$ cat config.mk
export PLATFORM = asap7
export DESIGN_NAME = seg7_scan_driver
export DESIGN_NICKNAME = d
export VERILOG_FILES = /design/src/rtl/seg7_pkg.sv /design/src/rtl/hex7seg_decode.sv /design/src/rtl/seg7_scan_driver.sv
export SDC_FILE = /design/constraint.sdc
export NUM_CORES = 1
export LEC_CHECK = 0
export BUFFER_PORTS_ARGS = -buffer_cell BUFx2_ASAP7_75t_R
export CORE_MARGIN = 1
export CORE_UTILIZATION = 59
export CORNER = BC
export DETAILED_ROUTE_END_ITERATION = 7
export PLACE_DENSITY = 0.78
export SYNTH_ARGS = -nofsm -noshare
export SYNTH_HDL_FRONTEND = slang
export SYNTH_SLANG_ARGS = --single-unit
$ cat constraint.sdc
# times in ps, capacitances in fF
create_clock -name clk -period 289 [get_ports clk]
set_clock_uncertainty 10 [all_clocks]
set_input_delay 72.25 -clock clk [delete_from_list [all_inputs] [get_ports clk]]
set_output_delay 72.25 -clock clk [all_outputs]
set_load 1 [all_outputs]
$ cat src/rtl/seg7_pkg.sv
// Glyph encodings and the hex-to-segment lookup shared by the 7-segment display logic.
// Segment bits are {a,b,c,d,e,f,g} with a in bit 6, active-high before any pin polarity.
package seg7_pkg;

    typedef logic [6:0] seg7_t;

    localparam seg7_t SEG_0   = 7'h7E;
    localparam seg7_t SEG_1   = 7'h30;
    localparam seg7_t SEG_2   = 7'h6D;
    localparam seg7_t SEG_3   = 7'h79;
    localparam seg7_t SEG_4   = 7'h33;
    localparam seg7_t SEG_5   = 7'h5B;
    localparam seg7_t SEG_6   = 7'h5F;
    localparam seg7_t SEG_7   = 7'h70;
    localparam seg7_t SEG_8   = 7'h7F;
    localparam seg7_t SEG_9   = 7'h7B;
    localparam seg7_t SEG_A   = 7'h77;
    localparam seg7_t SEG_B   = 7'h1F;
    localparam seg7_t SEG_C   = 7'h4E;
    localparam seg7_t SEG_D   = 7'h3D;
    localparam seg7_t SEG_E   = 7'h4F;
    localparam seg7_t SEG_F   = 7'h47;
    localparam seg7_t SEG_OFF = 7'h00;

    function automatic seg7_t hex_to_seg7(input logic [3:0] nibble);
        seg7_t seg;
        case (nibble)
            4'h0:    seg = SEG_0;
            4'h1:    seg = SEG_1;
            4'h2:    seg = SEG_2;
            4'h3:    seg = SEG_3;
            4'h4:    seg = SEG_4;
            4'h5:    seg = SEG_5;
            4'h6:    seg = SEG_6;
            4'h7:    seg = SEG_7;
            4'h8:    seg = SEG_8;
            4'h9:    seg = SEG_9;
            4'hA:    seg = SEG_A;
            4'hB:    seg = SEG_B;
            4'hC:    seg = SEG_C;
            4'hD:    seg = SEG_D;
            4'hE:    seg = SEG_E;
            default: seg = SEG_F;
        endcase
        return seg;
    endfunction

endpackage

$ cat src/rtl/hex7seg_decode.sv
// Combinational hex nibble to active-high 7-segment glyph, zero latency.
// No state and no flow control; output follows the input within the cycle.
module hex7seg_decode
    import seg7_pkg::*;
(
    input  logic [3:0] nibble,
    output logic [6:0] seg
);

    assign seg = hex_to_seg7(nibble);

endmodule

$ cat src/rtl/seg7_scan_driver.sv
// Time-multiplexed N-digit 7-segment driver: load -> pins in two cycles, index change -> pins in one.
// No backpressure: load is a bare strobe that may be held; enable=0 freezes the scan and darkens the pins.
module seg7_scan_driver
    import seg7_pkg::*;
#(
    parameter int N_DIGITS    = 8,
    parameter int REFRESH_DIV = 100000,
    parameter int ACTIVE_LOW  = 1
) (
    input  logic                    clk,
    input  logic                    reset,
    input  logic [4*N_DIGITS-1:0]   value_in,
    input  logic [N_DIGITS-1:0]     dp_in,
    input  logic                    load,
    input  logic                    blank_lz,
    input  logic                    enable,
    output logic [N_DIGITS-1:0]     anodes,
    output logic [6:0]              segments,
    output logic                    dp_out
);

    localparam int CW = $clog2(REFRESH_DIV);
    localparam int IW = (N_DIGITS > 1) ? $clog2(N_DIGITS) : 1;
    localparam logic [CW-1:0] CNT_LAST = CW'(REFRESH_DIV - 1);
    localparam logic [IW-1:0] IDX_LAST = IW'(N_DIGITS - 1);
    localparam logic INV = (ACTIVE_LOW != 0);

    logic [4*N_DIGITS-1:0] in_val;
    logic [N_DIGITS-1:0]   in_dp;
    logic                  in_load;
    logic [4*N_DIGITS-1:0] shadow_val;
    logic [N_DIGITS-1:0]   shadow_dp;
    logic [CW-1:0]         cnt;
    logic [IW-1:0]         idx;

    logic [N_DIGITS-1:0]   lead_zero;
    logic [N_DIGITS-1:0]   onehot;
    logic [3:0]            sel_nib;
    logic                  sel_dp;
    logic                  sel_lz;
    logic                  blank;
    logic [6:0]            glyph;

    // lead_zero[i]: every nibble from the top down to digit i is zero.
    always_comb begin
        logic run;
        run       = 1'b1;
        lead_zero = '0;
        for (int i = N_DIGITS - 1; i >= 0; i--) begin
            run          = run && (shadow_val[4*i +: 4] == 4'h0);
            lead_zero[i] = run;
        end
    end

    always_comb begin
        onehot  = '0;
        sel_nib = 4'h0;
        sel_dp  = 1'b0;
        sel_lz  = 1'b0;
        for (int i = 0; i < N_DIGITS; i++) begin
            if (idx == IW'(i)) begin
                onehot[i] = 1'b1;
                sel_nib   = shadow_val[4*i +: 4];
                sel_dp    = shadow_dp[i];
                sel_lz    = lead_zero[i];
            end
        end
    end

    assign blank = blank_lz && (idx != '0) && sel_lz;

    hex7seg_decode u_decode (
        .nibble (sel_nib),
        .seg    (glyph)
    );

    // Input stage delays capture by one cycle so a load coinciding with an index step
    // shows the old shadow on the new digit for exactly one cycle.
    always_ff @(posedge clk) begin
        if (reset) begin
            in_load    <= 1'b0;
            in_val     <= '0;
            in_dp      <= '0;
            shadow_val <= '0;
            shadow_dp  <= '0;
        end else begin
            in_load <= load;
            if (load) begin
                in_val <= value_in;
                in_dp  <= dp_in;
            end
            if (in_load) begin
                shadow_val <= in_val;
                shadow_dp  <= in_dp;
            end
        end
    end

    always_ff @(posedge clk) begin
        if (reset) begin
            cnt <= '0;
            idx <= '0;
        end else if (enable) begin
            if (cnt == CNT_LAST) begin
                cnt <= '0;
                idx <= (idx == IDX_LAST) ? '0 : idx + 1'b1;
            end else begin
                cnt <= cnt + 1'b1;
            end
        end
    end

    always_ff @(posedge clk) begin
        if (reset || !enable) begin
            anodes   <= {N_DIGITS{INV}};
            segments <= {7{INV}};
            dp_out   <= INV;
        end else begin
            anodes   <= onehot ^ {N_DIGITS{INV}};
            segments <= (blank ? SEG_OFF : glyph) ^ {7{INV}};
            dp_out   <= sel_dp ^ INV;
        end
    end

endmodule
# Word-level counts from Yosys, hierarchy flattened
# Memory sizes are Yosys's and may differ from the RTL's.
# Index checks and enable logic that the tools add are counted.
[totals]
out_inout_bits = 16
rom_bits = 112
elab_cells = 81
memories = 1
regBits = 117
inputBits = 45
[memory_table]
columns = ["memory", "words", "word_bits", "rd", "rd_clocked_by_memory_dff", "wr", "line_no", "rtl"]
rows = [
  ["(no name shown)", 16, 7, 1, 0, 0, "seg7_pkg.sv:27", "case (nibble)"],
]
[classes]
bitwise_logic = 3
n_eq_ne = 8
reduce_logical = 22
addsub = 2
n_mux = 35
[op_table]
columns = ["operator", "n"]
rows = [
  ["4-bit zero test", 8],
  ["4-bit 2-to-1 mux", 8],
  ["1-bit 2-to-1 mux", 24],
  ["17-bit by 1-bit adder with 17-bit output, second input constant", 1],
  ["17-bit == test, second input constant", 1],
  ["17-bit 2-to-1 mux", 1],
  ["3-bit == test, second input constant", 4],
  ["1-bit logical AND", 9],
  ["8-bit NOT", 1],
  ["7-bit 2-to-1 mux", 1],
  ["7-bit NOT", 1],
  ["3-bit by 2-bit == test with 1-bit output, second input constant", 2],
  ["3-bit by 1-bit adder with 3-bit output, second input constant", 1],
  ["3-bit by 1-bit == test with 1-bit output, second input constant", 1],
  ["3-bit zero test", 1],
  ["3-bit 2-to-1 mux", 1],
  ["3-bit nonzero test", 1],
  ["2-bit AND reduction", 1],
  ["1-bit zero test", 1],
  ["1-bit logical OR", 1],
  ["1-bit NOT", 1],
]

# Depth between registers and ports, before layout
# Gate-level depths: netlist of run 1.
[depth]
word_depth = 19
ltp_mapped = 9
ltp_nobuf = 6

# By module
# Synthesis of run 1 repeated with hierarchy kept, for this count alone.
[hier_totals]
cells_unflattened = 653
area_unflattened_um2 = 81.211
[by_module_without_submodules]
columns = ["module", "seq_area_each_um2", "instances", "cells_per_inst", "area_per_inst_um2"]
rows = [
  ["seg7_scan_driver", 34.117, 1, 619, 77.697],
  ["hex7seg_decode", 0.000, 1, 34, 3.514],
]

# Worst setup path after synthesis of run 1
# Ideal clock, no wire load.
[synth_timing]
path_kind = "input-to-reg"
from = "input enable"
to = "register cnt[16]"
stages = 7
required_ps = 264.0
setup_time_ps = 15.0
slack_ps = 28.9
arrival_time_ps = 235.1
path_buffers = 1
path_cell_list = "INVx1 > OR5x1 > BUFx3 > OR4x1 > OR4x1 > XOR2x2 > AND2x2"
[synth_lines]
columns = ["element", "line_no", "rtl"]
rows = [
  ["from (decl)", "seg7_scan_driver.sv:16", "input logic enable,"],
  ["to (signal assigned)", "seg7_scan_driver.sv:108", "cnt <= cnt + 1'b1;"],
  ["to (decl)", "seg7_scan_driver.sv:33", "logic [CW-1:0] cnt;"],
]

# Worst setup path after layout of run 1
[layout_timing]
from = "register idx[2]"
to = "register segments[6]"
[layout_via]
elab_chain_len = 12
word_cells_on_any_way = 30
classes_between = "eq/ne (7); mux (17); bitwise (1); reduce/logical (4); memory (1)"
[layout_lines]
columns = ["element", "line_no", "rtl"]
rows = [
  ["from (decl)", "seg7_scan_driver.sv:34", "logic [IW-1:0] idx;"],
  ["from (signal assigned)", "seg7_scan_driver.sv:106", "idx <= (idx == IDX_LAST) ? '0 : idx + 1'b1;"],
  ["3-bit zero test", "seg7_scan_driver.sv:61", "if (idx == IW'(i)) begin"],
  ["4-bit 2-to-1 mux or 1-bit 2-to-1 mux (tied branches) (8 in a row)", "seg7_scan_driver.sv:61", ""],
  ["memory read 16 x 7 bit or 1-bit logical AND (tied branches)", "n/a", ""],
  ["7-bit 2-to-1 mux *", "seg7_scan_driver.sv:120", "segments <= (blank ? SEG_OFF : glyph) ^ {7{INV}};"],
  ["7-bit NOT (no line) *", "n/a", ""],
  ["to (signal assigned)", "seg7_scan_driver.sv:116", "segments <= {7{INV}};"],
  ["to (signal assigned)", "seg7_scan_driver.sv:120", ""],
  ["to (decl)", "seg7_scan_driver.sv:18", "output logic [6:0] segments,"],
]
# Mark *: on every way between the ends. The rest lies on a longest branch, timed or not.
# A chain may end at the register's enable or synchronous reset.

==> flow_metrics.py, run 1 <==
metrics = {
    "global_routing": {
        "grt_max_degree": 95,
        "overflow": 0,
        "grt_pass1_wl_um": 2170,
        "grt.total_usage_pct": 8.96,
        "grt_pass1_vias": 4952,
    },
    "cts": {
        "hold_buffers": 0,
        "cts_made_buffers": 17,
        "htreeDepth": 4,
        "insertion_delay_ps": 64,
        "postCtsSetupBuffers": 0,
        "clock-sinks": 117,
        "cts_root_buffer": "BUFx4",
        "cts_buffer_depth": 2,
        "cts_resized": 0,
        "path_clk_slew_ps": 11,
        "cts_tree": "done",
    },
    "flow_run": {
        "drv_cap": 0,
    },
    "finish": {
        "diodes": 0,
        "postLayoutCoreUtil_pct": 69.2,
        "layout-drive-gt1-share_pct": 34.9,
        "register_area_um2": 34.1,
        "n_fill_cell": 628,
        "syn_to_final_growth_pct": 13.9,
        "nNetsFinal": 717,
        "multi_input_area_um2": 37.3,
    },
    "routing": {
        "m2Wirelength_um": 502,
        "antenna_left": 0,
        "avgRoutedWirePerCell_um": 1.65,
        "wl_m4_um": 115,
        "routed_wl_um": 1270,
        "drt_first_pass_iters": 4,
        "first_iter_violations": 186,
        "drc": 0,
        "vias_per_cell": 6.89,
        "wl_m3_um": 605,
        "dr.max_layer_used": "M5",
        "vias": 5296,
    },
    "setup_path": {
        "critPathArrivalTime_ps": 299,
        "r2r-start": "idx[2]$_SDFFE_PP0P_",
        "r2r_slack_ps": 36,
        "critical-path-top-delay-family": "compound AO/OA/AOI/OAI gates",
        "r2r-end": "segments[6]$_SDFF_PP1_",
        "reg2reg_depth": 6,
        "cp_slowest_stage_delay_ps": 57,
        "slowest_stage": "DFFHQNx1",
        "crit_path_frequent_cell": "OA211x2",
        "crit_chain": "INVx3 -> OR3x1 -> AO32x1 -> OA211x2 -> OA211x2 -> OR4x1",
        "critical_path_buf_inv_count": 1,
        "worstSetupStartpointType": "flip-flop",
        "worstPathRequired_ps": 336,
        "cp-end-kind": "flip-flop",
        "crit_fanout": 15,
        "crit_type": "flip-flop to flip-flop",
        "startpoint": "idx[2]$_SDFFE_PP0P_",
    },
    "synthesis": {
        "ys_ff_latch": 117,
        "synth.net_count": 672,
        "synth-seq-area-share_pct": 42.6,
        "syn_inst": 627,
        "netlist_area_um2": 80.0,
        "ys_types": 37,
        "yosysWarnings": 1,
        "syn_avg_cell_area_um2": 0.128,
    },
    "status": {
        "status": "complete, no violations",
    },
    "sta": {
        "max_freq_mhz": 3960,
        "tns_ps": 0,
        "min_period_over_period_pct": 87.4,
        "report.final.hold_viol_count": 0,
        "layout_min_cycle_time_ps": 253,
        "timing.slew.headroom_pct": 50.0,
        "tightest_slew_ps": 160,
        "slew_violations": 0,
        "rsz0062_at_grt": "no",
        "finalSetupViolCount": 0,
    },
    "die": {
        "num_rows": 42,
        "die_w_um": 13.6,
        "start_util_pct": 60.8,
        "die-area_um2": 186,
        "core_area_um2": 132,
        "io_pins": 61,
        "die_height_um": 13.6,
    },
    "place": {
        "gp_congestion": 0.553,
        "dpl.hpwl_um": 875,
        "port_buffers": 60,
    },
    "power_and_ir_drop": {
        "peakVddDrop_uv": 7040,
        "leakagePower_nw": 58.2,
        "report.power.total_mw": 1.73,
        "cellPowerDensity_nw_per_um2": 19000,
    },
    "min_path": {
        "hold_depth": 3,
        "hold_class": "input port to flip-flop",
        "holdCritStartpoint": "reset",
        "min_to": "cnt[4]$_SDFFE_PP0P_",
    },
}
-- cell type report --
class                      count  share of cell area [%]
clock buffer                  28                    7.02
clock inverter                 4                   0.400
inverter                     112                    5.47
multi-input combinational    355                    41.0
sequential                   117                    37.5
tap                           84                    2.69
timing repair buffer          69                    5.98
-- report_power, final --
group          leakage [nW]  switching (mW)  total [mW]  internal (mW)
sequential             18.5          0.0201       0.668          0.647
combinational          33.3          0.0724       0.153         0.0801
clock                  6.49           0.271       0.908          0.637
-- cell families after synthesis --
| kind of cell | after synthesis | share of synthesized area [%] |
|---|---|---|
| AOI/OAI and AO/OA | 133 | 21.0 |
| buffers and inverters | 155 | 10.7 |
| DFF | 117 | 42.6 |
| and+or+nand+nor | 217 | 24.6 |
| xor gates and xnor gates | 5 | 1.00 |
-- through the flow --
step	cell area [um2]	instances	hold slack [ps]	worst slack, ps
4_1_cts	91.1	769	16.7	39.4
5_1_grt	91.1	769	14.3	30.4
3_3_place_gp	84.4	737	35.1	16.0
2_1_floorplan	80.0	627	34.0	28.9
3_5_place_dp	84.4	737	35.3	13.3
6_report	91.1	769	18.6	36.4
-- worst max path at each step --
stage                                  end  slack (ps)  cells after the start
floorplan             cnt[16]$_SDFFE_PP0P_          29                      7
global placement      cnt[14]$_SDFFE_PP0P_          16                      7
detailed placement    cnt[14]$_SDFFE_PP0P_          13                      7
CTS                 segments[6]$_SDFF_PP1_          39                      6
global route        segments[6]$_SDFF_PP1_          30                      6
finish              segments[6]$_SDFF_PP1_          36                      6
-- cells in the mapped netlist (all sizes together) --
library cell	number	share of area, %
OR3	26	2.8
NAND3	2	0.40
INV	112	6.2
NOR2	6	0.66
DFFHQN	117	43
AND5	2	0.29
OA21	6	0.77
AO21	4	0.44
AND3	23	2.5
BUF	43	4.5
AO31	2	0.58
AND4	12	1.5
AO221	4	0.73
OR5	6	0.87
OAI21	8	1.2
XNOR2	2	0.40
OA22	1	0.18
OR2	4	0.44
AND2	19	2.1
OA211	89	13
AOI211	4	0.87
OA222	1	0.22
AO211	4	1.2
OAI22	2	0.36
NAND2	104	11
AO32	3	0.44
AOI21	2	0.29
OR4	13	1.7
XOR2	3	0.60
OA31	3	0.82
-- sequential cells by signal, summed over array words and instances (netlist names) --
register,cells
anodes,8
in_load,1
cnt,17
in_val,32
shadow_dp,8
idx,3
segments,7
in_dp,8
shadow_val,32
dp_out,1
-- worst min-delay path: cells and delay by family --
kind | cells | cell delay, ps
AOI/OAI and AO/OA | 2 | 16
buffers and inverters | 1 | 11
-- placed cells by master, fill, tap and decap left out, drive strengths merged --
cell type  netlist  routed
AO21             4       4
AO31             2       2
AO211            4       4
XNOR2            2       2
OA222            1       1
BUF             43      97
OR5              6       6
OAI22            2       2
AO221            4       4
OA211           89      89
AND2            19      19
INV            112     116
AOI21            2       2
OAI21            8       8
OR2              4       4
OR3             26      26
OR4             13      13
NAND2          104     104
XOR2             3       3
AOI211           4       4
AND4            12      12
AND5             2       2
AO32             3       3
OA31             3       3
NAND3            2       2
DFFHQN         117     117
NOR2             6       6
AND3            23      23
OA21             6       6
OA22             1       1
-- routing by layer --
metal / GRT usage [%] / up-vias
M3: 16.8 / 270
M1: - / 2207
M4: 3.87 / 47
M7: 0 / -
M2: 20.0 / 2772
M6: 0 / 0
M5: 3.43 / 0
Note: power is estimated with default switching activity, not from simulation.
==> run 2, diff against run 1 <==
CTS_BUF_LIST = BUFx4_ASAP7_75t_R BUFx8_ASAP7_75t_R BUFx16f_ASAP7_75t_R   (was not set)
==> run 2 against run 1 <==
Critical path depth unchanged. Worst hold slack got worse by 5.1 ps. Sequential share of layout area is 0.39 points lower. Utilization grew 0.72 points. Non-clock buffer count up 1. Fmax fell by 0.80%. Register-to-register slack lost 2 ps. Sequential cell count did not move. Highest routed layer unchanged.
==> flow_metrics.py, run 2 (same netlist as run 1, synthesis figures left out) <==
metrics = {
    "routing": {
        "m2Wirelength_um": 506,
        "drt_first_pass_iters": 4,
        "drc": 0,
        "avgRoutedWirePerCell_um": 1.68,
        "vias": 5346,
        "antenna_left": 0,
        "wl_m3_um": 632,
        "routed_wl_um": 1290,
        "wl_m4_um": 108,
        "first_iter_violations": 193,
        "vias_per_cell": 6.94,
    },
    "cts": {
        "cts_root_buffer": "BUFx4",
        "hold_buffers": 0,
        "path_clk_slew_ps": 10,
        "cts_made_buffers": 17,
        "insertion_delay_ps": 79,
        "htreeDepth": 4,
        "clock-sinks": 117,
        "postCtsSetupBuffers": 0,
        "cts_tree": "done",
        "cts_resized": 0,
        "cts_buffer_depth": 2,
    },
    "setup_path": {
        "crit_fanout": 15,
        "slowest_stage": "DFFHQNx1",
        "crit_chain": "INVx3 -> OR3x1 -> AO32x1 -> OA211x2 -> OA211x2 -> OR4x1",
        "critPathArrivalTime_ps": 317,
        "worstPathRequired_ps": 351,
        "worstSetupStartpointType": "flip-flop",
        "critical-path-top-delay-family": "compound AO/OA/AOI/OAI gates",
        "cp-end-kind": "flip-flop",
        "critical_path_buf_inv_count": 1,
        "crit_path_frequent_cell": "OA211x2",
        "cp_slowest_stage_delay_ps": 57,
        "crit_type": "flip-flop to flip-flop",
    },
    "power_and_ir_drop": {
        "report.power.total_mw": 1.86,
        "pwr-share-comb_pct": 8.2,
        "p_int_mw": 1.45,
        "sw_frac_of_total_pct": 21.9,
        "peakVddDrop_uv": 7580,
        "cellPowerDensity_nw_per_um2": 20200,
        "leakagePower_nw": 59.2,
        "power_frac_clock_pct": 55.8,
        "p_switching_mw": 0.406,
        "seqPwrFrac_pct": 36.0,
    },
    "sta": {
        "report.final.hold_viol_count": 0,
        "max_freq_mhz": 3930,
        "timing.slew.headroom_pct": 57.6,
        "min_period_over_period_pct": 88.1,
        "rsz0062_at_grt": "no",
        "tightest_slew_ps": 136,
        "tns_ps": 0,
        "finalSetupViolCount": 0,
        "layout_min_cycle_time_ps": 255,
        "slew_violations": 0,
    },
    "finish": {
        "syn_to_final_growth_pct": 15.0,
        "nNetsFinal": 718,
        "reg_top3": "in_val (32), shadow_val (32), cnt (17)",
        "layout_commonest_cell": "DFFHQNx1",
        "final_cell_mix": "DFFHQNx1 (116), INVx1 (109), NAND2x1 (104)",
        "layout-drive-gt1-share_pct": 35.0,
        "postLayoutCoreUtil_pct": 69.9,
        "n_fill_cell": 639,
        "diodes": 0,
        "final_area_um2": 92.1,
    },
    "min_path": {
        "hold_class": "input port to flip-flop",
    },
    "global_routing": {
        "grt_pass1_wl_um": 2190,
        "grt.total_usage_pct": 9.13,
        "grt_pass1_vias": 5018,
        "grt_max_degree": 95,
        "overflow": 0,
    },
    "place": {
        "port_buffers": 60,
        "dpl.hpwl_um": 875,
        "gp_congestion": 0.553,
        "place_area_um2": 84.4,
    },
    "flow_run": {
        "drv_cap": 0,
    },
    "die": {
        "start_util_pct": 60.8,
        "die-area_um2": 186,
        "core_area_um2": 132,
        "io_pins": 61,
        "die_w_um": 13.6,
        "num_rows": 42,
        "die_height_um": 13.6,
    },
    "status": {
        "status": "complete, no violations",
    },
}
run 2: final cells by class:
cell class / instances / area [um2] / share of cell area [%]
inverters: 112 / 4.99 / 5.42
multi-input cells: 355 / 37.3 / 40.6
well taps: 84 / 2.45 / 2.66
clock buffers: 24 / 7.04 / 7.65
repair buffers: 70 / 5.53 / 6.00
flip-flops and latches: 117 / 34.1 / 37.1
clock inverters: 8 / 0.598 / 0.649
run 2: routing by layer:
layer  part of all wire (%)  up-vias  GRT usage, %
M6                        0        0             0
M1                        -     2209             -
M5                      3.4        0          3.63
M4                      8.4       57          3.87
M7                        0        -             0
M2                       39     2824          20.0
M3                       49      256          17.4
run 2: stage by stage:
step	hold slack, ps	worst slack [ps]	cells
after CTS	2.28	39.6	769
after floorplan	34.0	28.9	627
final	13.4	34.4	770
after detailed placement	35.3	13.3	737
after global placement	35.1	16.0	737
after global routing	10.4	28.1	770
run 2: worst paths after layout:
path | startpoint | to | slack, ps | cells past startpoint
hold / removal | reset | cnt[4]$_SDFFE_PP0P_ | 13 | 4
setup reg to reg | idx[2]$_SDFFE_PP0P_ | segments[6]$_SDFF_PP1_ | 34 | 6
hold reg to reg | cnt[3]$_SDFFE_PP0P_ | cnt[3]$_SDFFE_PP0P_ | 36 | 2
setup / recovery | idx[2]$_SDFFE_PP0P_ | segments[6]$_SDFF_PP1_ | 34 | 6
run 2: power by group through the flow:
stage / logic (mW) / registers, mW / clock network (mW)
floorplan: 0.128 / 0.681 / 0
global placement: 0.149 / 0.685 / 0
detailed placement: 0.151 / 0.685 / 0
CTS: 0.152 / 0.669 / 1.04
global route: 0.161 / 0.669 / 1.07
finish: 0.153 / 0.668 / 1.04
run 2: worst register-to-register path, delay by kind of cell, from the launching register on:
kind            cells  stage delay [ps]
compound gates      3               98
buf+inv             1               26
flops               1               57
simple gates        2               58
